$ cat src/rtl/rv_fetch_queue_if.sv
// Fetch-unit bundle: instruction memory read port, decode-side queue head, branch redirect.
// master = fetch unit, slave = memory/decode/execute environment.
interface rv_fetch_queue_if;
  logic [31:0] im_addr_o;
  logic        im_rd_o;
  logic [31:0] im_data_i;
  logic        im_valid_i;
  logic        f_stall_i;
  logic [31:0] f_ir_o;
  logic [31:0] f_pc_o;
  logic        f_ir_valid_o;
  logic [31:0] x_pc_bra_i;
  logic        x_bra_i;

  modport master (
    output im_addr_o, im_rd_o, f_ir_o, f_pc_o, f_ir_valid_o,
    input  im_data_i, im_valid_i, f_stall_i, x_pc_bra_i, x_bra_i
  );

  modport slave (
    input  im_addr_o, im_rd_o, f_ir_o, f_pc_o, f_ir_valid_o,
    output im_data_i, im_valid_i, f_stall_i, x_pc_bra_i, x_bra_i
  );
endinterface

$ cat src/rtl/rv_fetch_queue.sv
// Instruction fetch unit: prefetch FIFO with multiple outstanding in-order reads,
// flush on branch redirect with counted discard of stale in-flight responses.
module rv_fetch_queue #(
  parameter logic [31:0] RESET_VECTOR = 32'h0,
  parameter int unsigned FIFO_DEPTH   = 4
) (
  input logic               clk_i,
  input logic               rst_i,
  rv_fetch_queue_if.master  bus
);
  localparam int unsigned PW = $clog2(FIFO_DEPTH);
  localparam int unsigned CW = PW + 1;
  localparam int unsigned SW = CW + 1;
  localparam logic [31:0] RV_ALIGNED = RESET_VECTOR & 32'hFFFF_FFFC;

  logic [31:0]   req_pc_q, req_pc_d;
  logic [31:0]   resp_pc_q, resp_pc_d;
  logic [CW-1:0] live_q, live_d;
  logic [CW-1:0] drop_q, drop_d;
  logic [CW-1:0] cnt_q, cnt_d;
  logic [PW-1:0] rd_ptr_q, rd_ptr_d;
  logic [PW-1:0] wr_ptr_q, wr_ptr_d;
  logic [31:0]   ir_mem_q [FIFO_DEPTH];
  logic [31:0]   pc_mem_q [FIFO_DEPTH];

  logic          bra_c;
  logic [31:0]   tgt_c;
  logic          room_c;
  logic          issue_c;
  logic          push_c;
  logic          discard_c;
  logic          pop_c;
  logic [CW-1:0] pend_c;

  // Issue/response/pop/branch decisions; all headroom checks use registered counts.
  always_comb begin
    req_pc_d  = req_pc_q;
    resp_pc_d = resp_pc_q;
    live_d    = live_q;
    drop_d    = drop_q;
    cnt_d     = cnt_q;
    rd_ptr_d  = rd_ptr_q;
    wr_ptr_d  = wr_ptr_q;

    bra_c     = bus.x_bra_i;
    tgt_c     = bus.x_pc_bra_i & 32'hFFFF_FFFC;
    room_c    = ((SW'(cnt_q) + SW'(live_q)) < SW'(FIFO_DEPTH)) &&
                ((SW'(live_q) + SW'(drop_q)) < SW'(FIFO_DEPTH));
    issue_c   = !rst_i && !bra_c && room_c;
    discard_c = bus.im_valid_i && !bra_c && (drop_q != '0);
    push_c    = bus.im_valid_i && !bra_c && (drop_q == '0) && (live_q != '0);
    pop_c     = (cnt_q != '0) && !bus.f_stall_i && !bra_c;
    pend_c    = drop_q + live_q;

    if (bra_c) begin
      // Every read still in flight becomes stale; a response arriving now retires one.
      drop_d    = (bus.im_valid_i && (pend_c != '0)) ? pend_c - CW'(1) : pend_c;
      live_d    = '0;
      cnt_d     = '0;
      wr_ptr_d  = rd_ptr_q;
      req_pc_d  = tgt_c;
      resp_pc_d = tgt_c;
    end else begin
      drop_d    = drop_q - CW'(discard_c);
      live_d    = live_q + CW'(issue_c) - CW'(push_c);
      cnt_d     = cnt_q + CW'(push_c) - CW'(pop_c);
      wr_ptr_d  = wr_ptr_q + PW'(push_c);
      rd_ptr_d  = rd_ptr_q + PW'(pop_c);
      req_pc_d  = req_pc_q + (issue_c ? 32'd4 : 32'd0);
      resp_pc_d = resp_pc_q + (push_c ? 32'd4 : 32'd0);
    end
  end

  always_ff @(posedge clk_i) begin
    if (rst_i) begin
      req_pc_q  <= RV_ALIGNED;
      resp_pc_q <= RV_ALIGNED;
      live_q    <= '0;
      drop_q    <= '0;
      cnt_q     <= '0;
      rd_ptr_q  <= '0;
      wr_ptr_q  <= '0;
      for (int i = 0; i < int'(FIFO_DEPTH); i++) begin
        ir_mem_q[i] <= '0;
        pc_mem_q[i] <= '0;
      end
    end else begin
      req_pc_q  <= req_pc_d;
      resp_pc_q <= resp_pc_d;
      live_q    <= live_d;
      drop_q    <= drop_d;
      cnt_q     <= cnt_d;
      rd_ptr_q  <= rd_ptr_d;
      wr_ptr_q  <= wr_ptr_d;
      if (push_c) begin
        ir_mem_q[wr_ptr_q] <= bus.im_data_i;
        pc_mem_q[wr_ptr_q] <= resp_pc_q;
      end
    end
  end

  assign bus.im_addr_o    = req_pc_q & 32'hFFFF_FFFC;
  assign bus.im_rd_o      = issue_c;
  assign bus.f_ir_o       = ir_mem_q[rd_ptr_q];
  assign bus.f_pc_o       = pc_mem_q[rd_ptr_q];
  assign bus.f_ir_valid_o = (cnt_q != '0);
endmodule

$ cat src/flat_wrapper.sv
// flat-port wrapper written by rule: the top's interface ports become plain ports
module rv_fetch_queue_flat 
#(
  parameter logic [31:0] RESET_VECTOR = 32'h0,
  parameter int unsigned FIFO_DEPTH   = 4
)
  (clk_i, rst_i, bus_im_addr_o, bus_im_rd_o, bus_f_ir_o, bus_f_pc_o, bus_f_ir_valid_o, bus_im_data_i, bus_im_valid_i, bus_f_stall_i, bus_x_pc_bra_i, bus_x_bra_i);
  rv_fetch_queue_if bus_i ();
  input logic clk_i;
  input logic rst_i;
  output wire logic [$bits(bus_i.im_addr_o)-1:0] bus_im_addr_o;
  output wire logic [$bits(bus_i.im_rd_o)-1:0] bus_im_rd_o;
  output wire logic [$bits(bus_i.f_ir_o)-1:0] bus_f_ir_o;
  output wire logic [$bits(bus_i.f_pc_o)-1:0] bus_f_pc_o;
  output wire logic [$bits(bus_i.f_ir_valid_o)-1:0] bus_f_ir_valid_o;
  input wire logic [$bits(bus_i.im_data_i)-1:0] bus_im_data_i;
  input wire logic [$bits(bus_i.im_valid_i)-1:0] bus_im_valid_i;
  input wire logic [$bits(bus_i.f_stall_i)-1:0] bus_f_stall_i;
  input wire logic [$bits(bus_i.x_pc_bra_i)-1:0] bus_x_pc_bra_i;
  input wire logic [$bits(bus_i.x_bra_i)-1:0] bus_x_bra_i;
  assign bus_im_addr_o = bus_i.im_addr_o;
  assign bus_im_rd_o = bus_i.im_rd_o;
  assign bus_f_ir_o = bus_i.f_ir_o;
  assign bus_f_pc_o = bus_i.f_pc_o;
  assign bus_f_ir_valid_o = bus_i.f_ir_valid_o;
  assign bus_i.im_data_i = bus_im_data_i;
  assign bus_i.im_valid_i = bus_im_valid_i;
  assign bus_i.f_stall_i = bus_f_stall_i;
  assign bus_i.x_pc_bra_i = bus_x_pc_bra_i;
  assign bus_i.x_bra_i = bus_x_bra_i;
  rv_fetch_queue #(.RESET_VECTOR(RESET_VECTOR), .FIFO_DEPTH(FIFO_DEPTH)) u_core (.clk_i(clk_i), .rst_i(rst_i), .bus(bus_i));
endmodule
$ cat config.mk
export PLATFORM = asap7
export DESIGN_NAME = rv_fetch_queue_flat
export DESIGN_NICKNAME = d
export VERILOG_FILES = /design/src/rtl/rv_fetch_queue_if.sv /design/src/rtl/rv_fetch_queue.sv /design/src/flat_wrapper.sv
export SDC_FILE = /design/constraint.sdc
export NUM_CORES = 1
export LEC_CHECK = 0
export BUFFER_PORTS_ARGS = -buffer_cell BUFx3_ASAP7_75t_R
export CAP_MARGIN = 25
export CORE_MARGIN = 1
export CORE_UTILIZATION = 38
export CORNER = WC
export DETAILED_ROUTE_END_ITERATION = 10
export HOLD_SLACK_MARGIN = 15.0
export PLACE_DENSITY = 0.61
export SLEW_MARGIN = 20
export SYNTH_ARGS = -nofsm -noshare
export SYNTH_HDL_FRONTEND = slang
export SYNTH_SLANG_ARGS = --single-unit
$ cat constraint.sdc
# times in ps, capacitances in fF
create_clock -name clk_i -period 710 [get_ports clk_i]
set_input_delay 35.5 -clock clk_i [delete_from_list [all_inputs] [get_ports clk_i]]
set_output_delay 35.5 -clock clk_i [all_outputs]
set_load 10 [all_outputs]
==> results.json, run 1 <==
{
  "dieArea_um2": 723,
  "cp_data_arrival_time_ps": 613,
  "synthToLayoutAreaGrowth_pct": 12.8,
  "fin_crit_sh_pct": 91.3,
  "vias": 17800,
  "place_hpwl_um": 3560,
  "dieWidth_um": 26.9,
  "die_y_um": 26.9,
  "grt_use_total_pct": 9.00,
  "coreArea_um2": 610,
  "setup_viol": 0,
  "yosys_warnings": 1,
  "grt_first_pass_wirelength_um": 8550,
  "cts.sinks": 323,
  "hold_start": "bus_x_pc_bra_i[8]",
  "outcome": "finished, final reports clean",
  "synth.cell_area_um2": 236,
  "avgSynthCellArea_um2": 0.126,
  "worst-setup-path-type": "register to output port",
  "boundaryPins": 167,
  "drv_slew": 0,
  "cts_buffer_depth": 3,
  "postCtsSetupBuffers": 0,
  "syn_inst": 1867,
  "path_clk_slew_ps": 25,
  "drc": 0,
  "nFillCells": 2977,
  "ff2ff_setup_slack_ps": 124,
  "drt-total-wl_um": 5600,
  "rsz0062_at_grt": "no",
  "drv_cap": 0,
  "drt-wirelength-per-cell_um": 2.46,
  "gp_congestion": 0.554,
  "final_nets": 2157,
  "worst_slew_pin_slew_ps": 247,
  "drive_above_1_share_pct": 34.1,
  "ys_seq_elements": 323,
  "clockRootBuffer": "BUFx8",
  "ys_seq_area_share_pct": 40.0,
  "finalHoldViolations": 0,
  "crit_required_ps": 675,
  "overflow": 0,
  "seq_area_um2": 94.2,
  "leakage_nw": 3760,
  "worst_setup_path_end_kind": "output port",
  "fin_worst_skew_ps": 12.0,
  "cts_hold_buf": 248,
  "start_util_pct": 38.6,
  "worst_hold_slack_ps": 17.0,
  "timing.fmax_ghz": 1.54,
  "powerDensity_nw_per_um2": 3150,
  "io_buffers": 160,
  "post_cts_resized": 0,
  "synth_cell_types": 39,
  "multiInputGateArea_um2": 111,
  "antenna_cells": 0,
  "period_needed_ps": 649,
  "dr.pass1.iters": 4,
  "htreeDepth": 1,
  "grt_pass1_vias": 16200,
  "grt_max_degree": 63,
  "row_count": 91,
  "r2r-start": "u_core.live_q[0]",
  "viasPerCell": 7.80,
  "ir_drop_v": 0.00138,
  "hp-class": "input port to register",
  "crit_path_start_kind": "register",
  "relSlewSlack_pct": 22.8,
  "drtIter0Drc": 435,
  "cts_made_buffers": 19,
  "setup_tns_ps": 0,
  "postRouteAntennaNets": 0,
  "clk_latency_ps": 130,
  "cp_max_fo": 49,
  "cts_tree": "built"
}
==> cells in the mapped netlist, drive strengths merged <==
master | number | area (um2)
AND4 | 17 | 1.75
AOI21 | 6 | 0.700
OR5 | 17 | 2.01
NAND3 | 2 | 0.321
OR4 | 31 | 3.19
OA21 | 65 | 6.63
AND2 | 29 | 2.54
NOR3 | 7 | 1.12
DFFHQN | 323 | 94.2
AOI211 | 3 | 0.525
OA211 | 77 | 8.98
XNOR2 | 21 | 3.37
XOR2 | 4 | 0.642
FA | 3 | 0.612
BUF | 266 | 20.5
OAI22 | 52 | 7.58
OAI21 | 100 | 11.7
TIELO | 1 | 0.0437
AO221 | 22 | 3.21
AO32 | 83 | 9.68
NAND2 | 79 | 6.91
INV | 215 | 9.40
AO21 | 163 | 14.3
OR2 | 13 | 1.17
NOR2 | 102 | 8.98
AND3 | 24 | 2.13
MAJ | 1 | 0.131
OR3 | 113 | 9.89
AO22 | 13 | 1.71
AND5 | 15 | 1.75
==> per-layer routing <==
layer,vias to the layer above,global-route usage (%),routed length [um],share of wire (%)
M5,0,1.33,116,2.1
M3,1021,18.2,2690,48
M7,-,0,0,0
M1,6834,-,-,-
M6,0,0,0,0
M4,98,1.65,517,9.2
M2,9830,22.4,2280,41
==> cells in the final DEF, fill, tap and decap left out, types with 16 or more instances in the layout <==
master and count:
AND2x2 29, AND3x1 22, AND4x1 16, AO21x1 163, AO221x1 22, AO32x1 83
BUFx16f 16, BUFx2 273, BUFx3 171, DFFHQNx1 321, INVx1 213, NAND2x1 79
NOR2x1 101, OA211x2 77, OA21x2 65, OAI21x1 100, OAI22x1 52, OR3x1 113
OR4x1 29, XNOR2x2 21
==> report_power, final <==
| group | switching (mW) | internal [mW] |
|---|---|---|
| clock | 0.153 | 0.157 |
| combinational | 0.0444 | 0.0362 |
| sequential | 0.0123 | 0.432 |
==> stage by stage <==
step	worst slack (ps)	instance area, um2	util [%]	instances	power [mW]
finish	61.5	266	43.5	2280	0.838
global route	38.3	266	43.5	2280	0.856
CTS	64.8	265	43.3	2274	0.839
detailed placement	120	239	39.1	1992	0.525
global placement	117	239	39.1	1990	0.525
floorplan	123	236	-	1870	0.509
==> state kept, by name, summed over array words and instances, names as in the netlist, named ones only <==
signal	cells
u_core.req_pc_q	30
u_core.drop_q	3
u_core.wr_ptr_q	2
u_core.pc_mem_q	120
u_core.live_q	3
u_core.resp_pc_q	30
u_core.ir_mem_q	128
u_core.rd_ptr_q	2
u_core.cnt_q	3
==> worst paths after layout <==
kind / endpoint / depth (start not counted)
hold / removal: u_core.resp_pc_q[8] / 5
setup reg to reg: u_core.live_q[2] / 10
hold reg to reg: u_core.pc_mem_q[3][8] / 1
setup / recovery: bus_f_ir_o[4] / 5
==> worst max-delay path, stage by stage (launching register included) <==
cell and delay [ps]:
DFFHQNx3 170, BUFx5 119, NAND2x1 25, OA211x2 59
AO21x1 35, BUFx3 46
==> cell type report <==
class / instances / share of cell area, %
Clock inverter: 6 / 0.318
Timing Repair Buffer: 460 / 14.1
Tap cell: 182 / 2.00
Sequential cell: 323 / 35.5
Multi-Input combinational cell: 1062 / 41.9
Clock buffer: 28 / 2.52
Tie cell: 4 / 0.0659
Inverter: 215 / 3.56
==> logic make-up after synthesis <==
family / Yosys count / synth area share (%)
flops: 323 / 40.0
xor+xnor: 25 / 1.70
buf+inv: 481 / 12.7
compound gates: 584 / 27.6
simple gates: 449 / 17.7
other cells: 1 / 0.0186
fa+ha+maj: 4 / 0.316
(Power assumes the default switching activity.)
==> run 2: changes to the inputs <==
--- a/config.mk
+++ b/config.mk
@@ -7,12 +7,15 @@
 export LEC_CHECK = 0
 export BUFFER_PORTS_ARGS = -buffer_cell BUFx3_ASAP7_75t_R
 export CAP_MARGIN = 25
+export CELL_PAD_IN_SITES_DETAIL_PLACEMENT = 1
+export CELL_PAD_IN_SITES_GLOBAL_PLACEMENT = 2
 export CORE_MARGIN = 1
 export CORE_UTILIZATION = 38
 export CORNER = WC
 export DETAILED_ROUTE_END_ITERATION = 10
 export HOLD_SLACK_MARGIN = 15.0
-export PLACE_DENSITY = 0.61
+export PLACE_DENSITY = 0.83
+export REMOVE_ABC_BUFFERS = 1
 export SLEW_MARGIN = 20
 export SYNTH_ARGS = -nofsm -noshare
 export SYNTH_HDL_FRONTEND = slang
==> results.json, run 2 (synthesis gave the netlist of run 1 again) <==
{
  "worst-setup-path-type": "register to output port",
  "fin_worst_skew_ps": 12.1,
  "timing.fmax_ghz": 1.50,
  "period_needed_ps": 665,
  "coreArea_um2": 610,
  "die_y_um": 26.9,
  "design_area_um2": 265,
  "largest_reg_flops": 128,
  "drt-total-wl_um": 6090,
  "finalHoldViolations": 0,
  "relSlewSlack_pct": 13.8,
  "cts_made_buffers": 20,
  "viasPerCell": 7.89,
  "grt_use_total_pct": 9.88,
  "dr_wl_m4_um": 473,
  "leakage_nw": 3740,
  "hp-class": "input port to register",
  "final_cell_mix": "DFFHQNx1 (321), BUFx2 (266), INVx1 (213)",
  "setup_viol": 0,
  "largest_register": "u_core.ir_mem_q",
  "overflow": 0,
  "crit_path_start_kind": "register",
  "worst_slew_pin_slew_ps": 276,
  "cts_buffer_depth": 3,
  "dieWidth_um": 26.9,
  "place_hpwl_um": 3890,
  "crit_required_ps": 675,
  "grt_max_degree": 73,
  "ir_drop_v": 0.00154,
  "drive_above_1_share_pct": 33.7,
  "total_power_mw": 0.867,
  "grt_first_pass_wirelength_um": 9310,
  "htreeDepth": 1,
  "nFillCells": 3855,
  "outcome": "finished, final reports clean",
  "dr.pass1.iters": 6,
  "cp_max_fo": 72,
  "wl_m2_um": 2390,
  "row_count": 91,
  "postPlaceCellArea_um2": 238,
  "rsz0062_at_grt": "no",
  "reg_top3": "u_core.ir_mem_q x128, u_core.pc_mem_q x120",
  "cts_tree": "built",
  "final_nets": 2142,
  "clk_latency_ps": 128,
  "setup_tns_ps": 0,
  "start_util_pct": 38.6,
  "fin_crit_sh_pct": 93.6,
  "finish.utilization_pct": 43.4,
  "drv_slew": 0,
  "cp_data_arrival_time_ps": 629,
  "path_clk_slew_ps": 24,
  "io_buffers": 160,
  "clockRootBuffer": "BUFx8",
  "postCtsSetupBuffers": 0,
  "drtIter0Drc": 495,
  "grt_pass1_vias": 17100,
  "gp_congestion": 0.543,
  "drc": 0,
  "wl_m3_um": 3110,
  "dieArea_um2": 723,
  "antenna_cells": 0,
  "powerDensity_nw_per_um2": 3270,
  "synthToLayoutAreaGrowth_pct": 12.5,
  "boundaryPins": 167,
  "drt-wirelength-per-cell_um": 2.69,
  "vias": 17900,
  "worst_setup_path_end_kind": "output port",
  "cts.sinks": 323,
  "postRouteAntennaNets": 0,
  "layout_commonest_cell": "DFFHQNx1",
  "drv_cap": 0
}
==> run 2: changes by cell type in the layout (fill, tap and decap cells not counted), moves of 2 or more <==
cell,delta
BUFx3,-6
BUFx5,+3
BUFx12f,-2
BUFx6f,-2
INVx3,-3
BUFx2,-7
BUFx16f,+2
==> run 2: final cells by class <==
class / instances / area [um2] / share of cell area [%]
Clock inverter: 2 / 0.423 / 0.160
Tap cell: 182 / 5.31 / 2.00
Timing Repair Buffer: 444 / 35.7 / 13.5
Tie cell: 4 / 0.175 / 0.0660
Clock buffer: 34 / 8.18 / 3.09
Sequential cell: 323 / 94.2 / 35.6
Multi-Input combinational cell: 1062 / 111 / 42.1
Inverter: 215 / 9.46 / 3.57
==> run 2: critical path: stages (launching register included) <==
cell	delay, ps
DFFHQNx3	165
BUFx6f	74
OA211x2	100
AO21x1	37
BUFx3	46
==> run 2: power by group <==
group          switching (mW)  internal [mW]  leakage [nW]  total, mW
logic                  0.0451         0.0353          2740     0.0832
registers              0.0123          0.432           826      0.445
clock network           0.152          0.186           176      0.339
==> run 2: worst paths after layout <==
check,depth (start not counted),slack [ps],start,to
worst max-delay path,4,45,register,bus_f_ir_o[22]
worst min-delay path,5,21,bus_x_pc_bra_i[2],u_core.resp_pc_q[2]
worst max register to register,8,109,u_core.drop_q[0],u_core.ir_mem_q[1][5]
worst min register to register,1,77,u_core.pc_mem_q[3][24],u_core.pc_mem_q[3][24]
==> run 2: layer usage <==
layer,GRT usage [%],part of all wire [%],up-vias
M1,-,-,6805
M2,22.9,39,10100
M3,21.5,51,867
M4,1.92,7.8,110
M5,1.24,1.9,0
M6,0,0,0
M7,0,0,-
==> run 2: what timing repair did <==
item,4_1_cts,5_1_grt
endpoints found under the hold margin,195,1
hold buffers,243,1
resized for setup,0,0
==> run 2: stage by stage <==
step	worst slack, ps	instances	hold WS (ps)
3_5_place_dp	137	1984	72.5
3_3_place_gp	138	1984	71.7
4_1_cts	73.0	2263	15.7
5_1_grt	45.9	2266	15.9
2_1_floorplan	-984	1604	26.8
6_report	45.3	2266	21.3
==> run 3: changes to the inputs <==
--- a/config.mk
+++ b/config.mk
@@ -14,6 +14,7 @@
 export CORNER = WC
 export DETAILED_ROUTE_END_ITERATION = 10
 export HOLD_SLACK_MARGIN = 15.0
+export MAX_ROUTING_LAYER = M5
 export PLACE_DENSITY = 0.83
 export REMOVE_ABC_BUFFERS = 1
 export SLEW_MARGIN = 20
==> constraint.sdc (replaced) <==
# times in ps, capacitances in fF
create_clock -name clk_i -period 710 [get_ports clk_i]
set_input_delay 71 -clock clk_i [delete_from_list [all_inputs] [get_ports clk_i]]
set_output_delay 71 -clock clk_i [all_outputs]
set_load 10 [all_outputs]
==> results.json, run 3 (synthesis gave the netlist of run 1 again) <==
{
  "grt_use_total_pct": 12.5,
  "drtIter0Drc": 489,
  "worst-setup-path-type": "register to output port",
  "whs_path_depth": 3,
  "gp_congestion": 0.591,
  "wl_m3_um": 3070,
  "fin_crit_sh_pct": 95.1,
  "viasPerCell": 8.05,
  "finalHoldViolations": 0,
  "antenna_cells": 0,
  "timing.fmax_ghz": 1.48,
  "largest_register": "u_core.ir_mem_q",
  "vias": 17300,
  "drt-total-wl_um": 5990,
  "hold_end": "u_core.drop_q[0]",
  "setup_viol": 0,
  "cp_slowest_stage_delay_ps": 174,
  "crit_family": "flip-flops",
  "ir_drop_v": 0.00162,
  "post_cts_resized": 0,
  "reg_top3": "u_core.ir_mem_q x128, u_core.pc_mem_q x120",
  "start_util_pct": 38.6,
  "dr_wl_m4_um": 453,
  "total_power_mw": 0.858,
  "postCtsSetupBuffers": 0,
  "slowest_stage": "DFFHQNx3",
  "final_cell_mix": "DFFHQNx1 (321), INVx1 (213), BUFx3 (169)",
  "ff2ff_setup_slack_ps": 137,
  "drv_slew": 0,
  "rsz0062_at_grt": "no",
  "drv_cap": 0,
  "clk_latency_ps": 132,
  "finish.utilization_pct": 42.2,
  "layout_commonest_cell": "DFFHQNx1",
  "dr.pass1.iters": 5,
  "cp_max_fo": 34,
  "powerDensity_nw_per_um2": 3330,
  "path_clk_slew_ps": 24,
  "synthToLayoutAreaGrowth_pct": 9.37,
  "cts.sinks": 323,
  "cts_made_buffers": 20,
  "r2r_end": "u_core.ir_mem_q[1][15]",
  "crit_required_ps": 639,
  "worst_setup_path_end_kind": "output port",
  "dieWidth_um": 26.9,
  "row_count": 91,
  "drc": 0,
  "cts_buffer_depth": 3,
  "io_buffers": 160,
  "fin_worst_skew_ps": 13.6,
  "worstRegToRegCells": 7,
  "postRouteAntennaNets": 0,
  "dp_cells": 1985,
  "wl_m2_um": 2380,
  "r2r-start": "u_core.drop_q[0]",
  "dieArea_um2": 723,
  "leakage_nw": 3600,
  "drt-wirelength-per-cell_um": 2.79,
  "drive_above_1_share_pct": 29.8,
  "relSlewSlack_pct": 24.4,
  "htreeDepth": 1,
  "die_y_um": 26.9,
  "grt_first_pass_wirelength_um": 9060,
  "coreArea_um2": 610,
  "crit_path_start_kind": "register",
  "boundaryPins": 167,
  "final_nets": 2026,
  "overflow": 0,
  "worst-path-buf-inv": 2,
  "stdcell_count": 2150,
  "clockRootBuffer": "BUFx8",
  "hold_start": "bus_im_valid_i",
  "grt_pass1_vias": 16400,
  "crit_chain": "BUFx5 > NAND2x1 > OA211x2 > AO21x1 > BUFx3",
  "period_needed_ps": 675,
  "cp_data_arrival_time_ps": 604,
  "grt_max_degree": 65,
  "outcome": "finished, final reports clean",
  "worst_slew_pin_slew_ps": 242,
  "place_hpwl_um": 3930,
  "largest_reg_flops": 128,
  "hp-class": "input port to register",
  "cts_tree": "built"
}
## run 3: what timing repair did
| action | CTS | global route |
|---|---|---|
| hold buffers | 121 | 0 |
| hold endpoints to repair | 189 | 0 |
| setup endpoints to repair | 0 | 0 |
## run 3: tightest hold or removal path, stage by stage
cell	delay (ps)
BUFx3	32
OAI21x1	17
OA211x2	49
## run 3: routing by layer
| metal | track usage, % | up-vias | share of wire [%] |
|---|---|---|---|
| M1 | - | 6573 | - |
| M2 | 22.4 | 9802 | 40 |
| M3 | 21.1 | 838 | 51 |
| M4 | 1.85 | 102 | 7.6 |
| M5 | 1.01 | 0 | 1.6 |
| M6 | - | 0 | 0 |
| M7 | - | - | 0 |
## run 3: power breakdown
group	total [mW]	switching (mW)	internal (mW)	leakage (nW)
registers	0.445	0.0121	0.432	826
logic	0.0776	0.0437	0.0313	2600
clock network	0.336	0.155	0.181	174
total	0.858	0.211	0.644	3600
## run 3: how the worst max path moves through the flow
stage / startpoint / slack, ps / endpoint / cells after the start
2_1_floorplan: register / -1019 / bus_f_ir_o[0] / 2
3_3_place_gp: u_core.live_q[1] / 143 / u_core.live_q[2] / 9
3_5_place_dp: u_core.live_q[1] / 138 / u_core.live_q[2] / 9
4_1_cts: register / 30 / bus_f_pc_o[18] / 5
5_1_grt: register / 10 / bus_f_pc_o[18] / 5
6_report: register / 35 / bus_f_ir_o[29] / 5
## run 3: stage by stage
step / worst slack, ps / hold WS [ps] / setup TNS [ps] / cell area [um2]
floorplan: -1019 / 62.3 / -84399 / 215
global placement: 143 / 77.2 / 0 / 238
detailed placement: 138 / 78.0 / 0 / 238
CTS: 30.1 / 16.3 / 0 / 256
global route: 9.76 / 16.0 / 0 / 258
finish: 34.8 / 21.4 / 0 / 258
## run 3: layout make-up
type,instances,area (um2)
clock buffers,30,7.64
repair buffers,328,28.3
multi-input cells,1062,111
well taps,182,5.31
fillers,3680,353
tie cells,4,0.175
inverters,215,9.46
flip-flops and latches,323,94.2
clock inverters,6,1.08
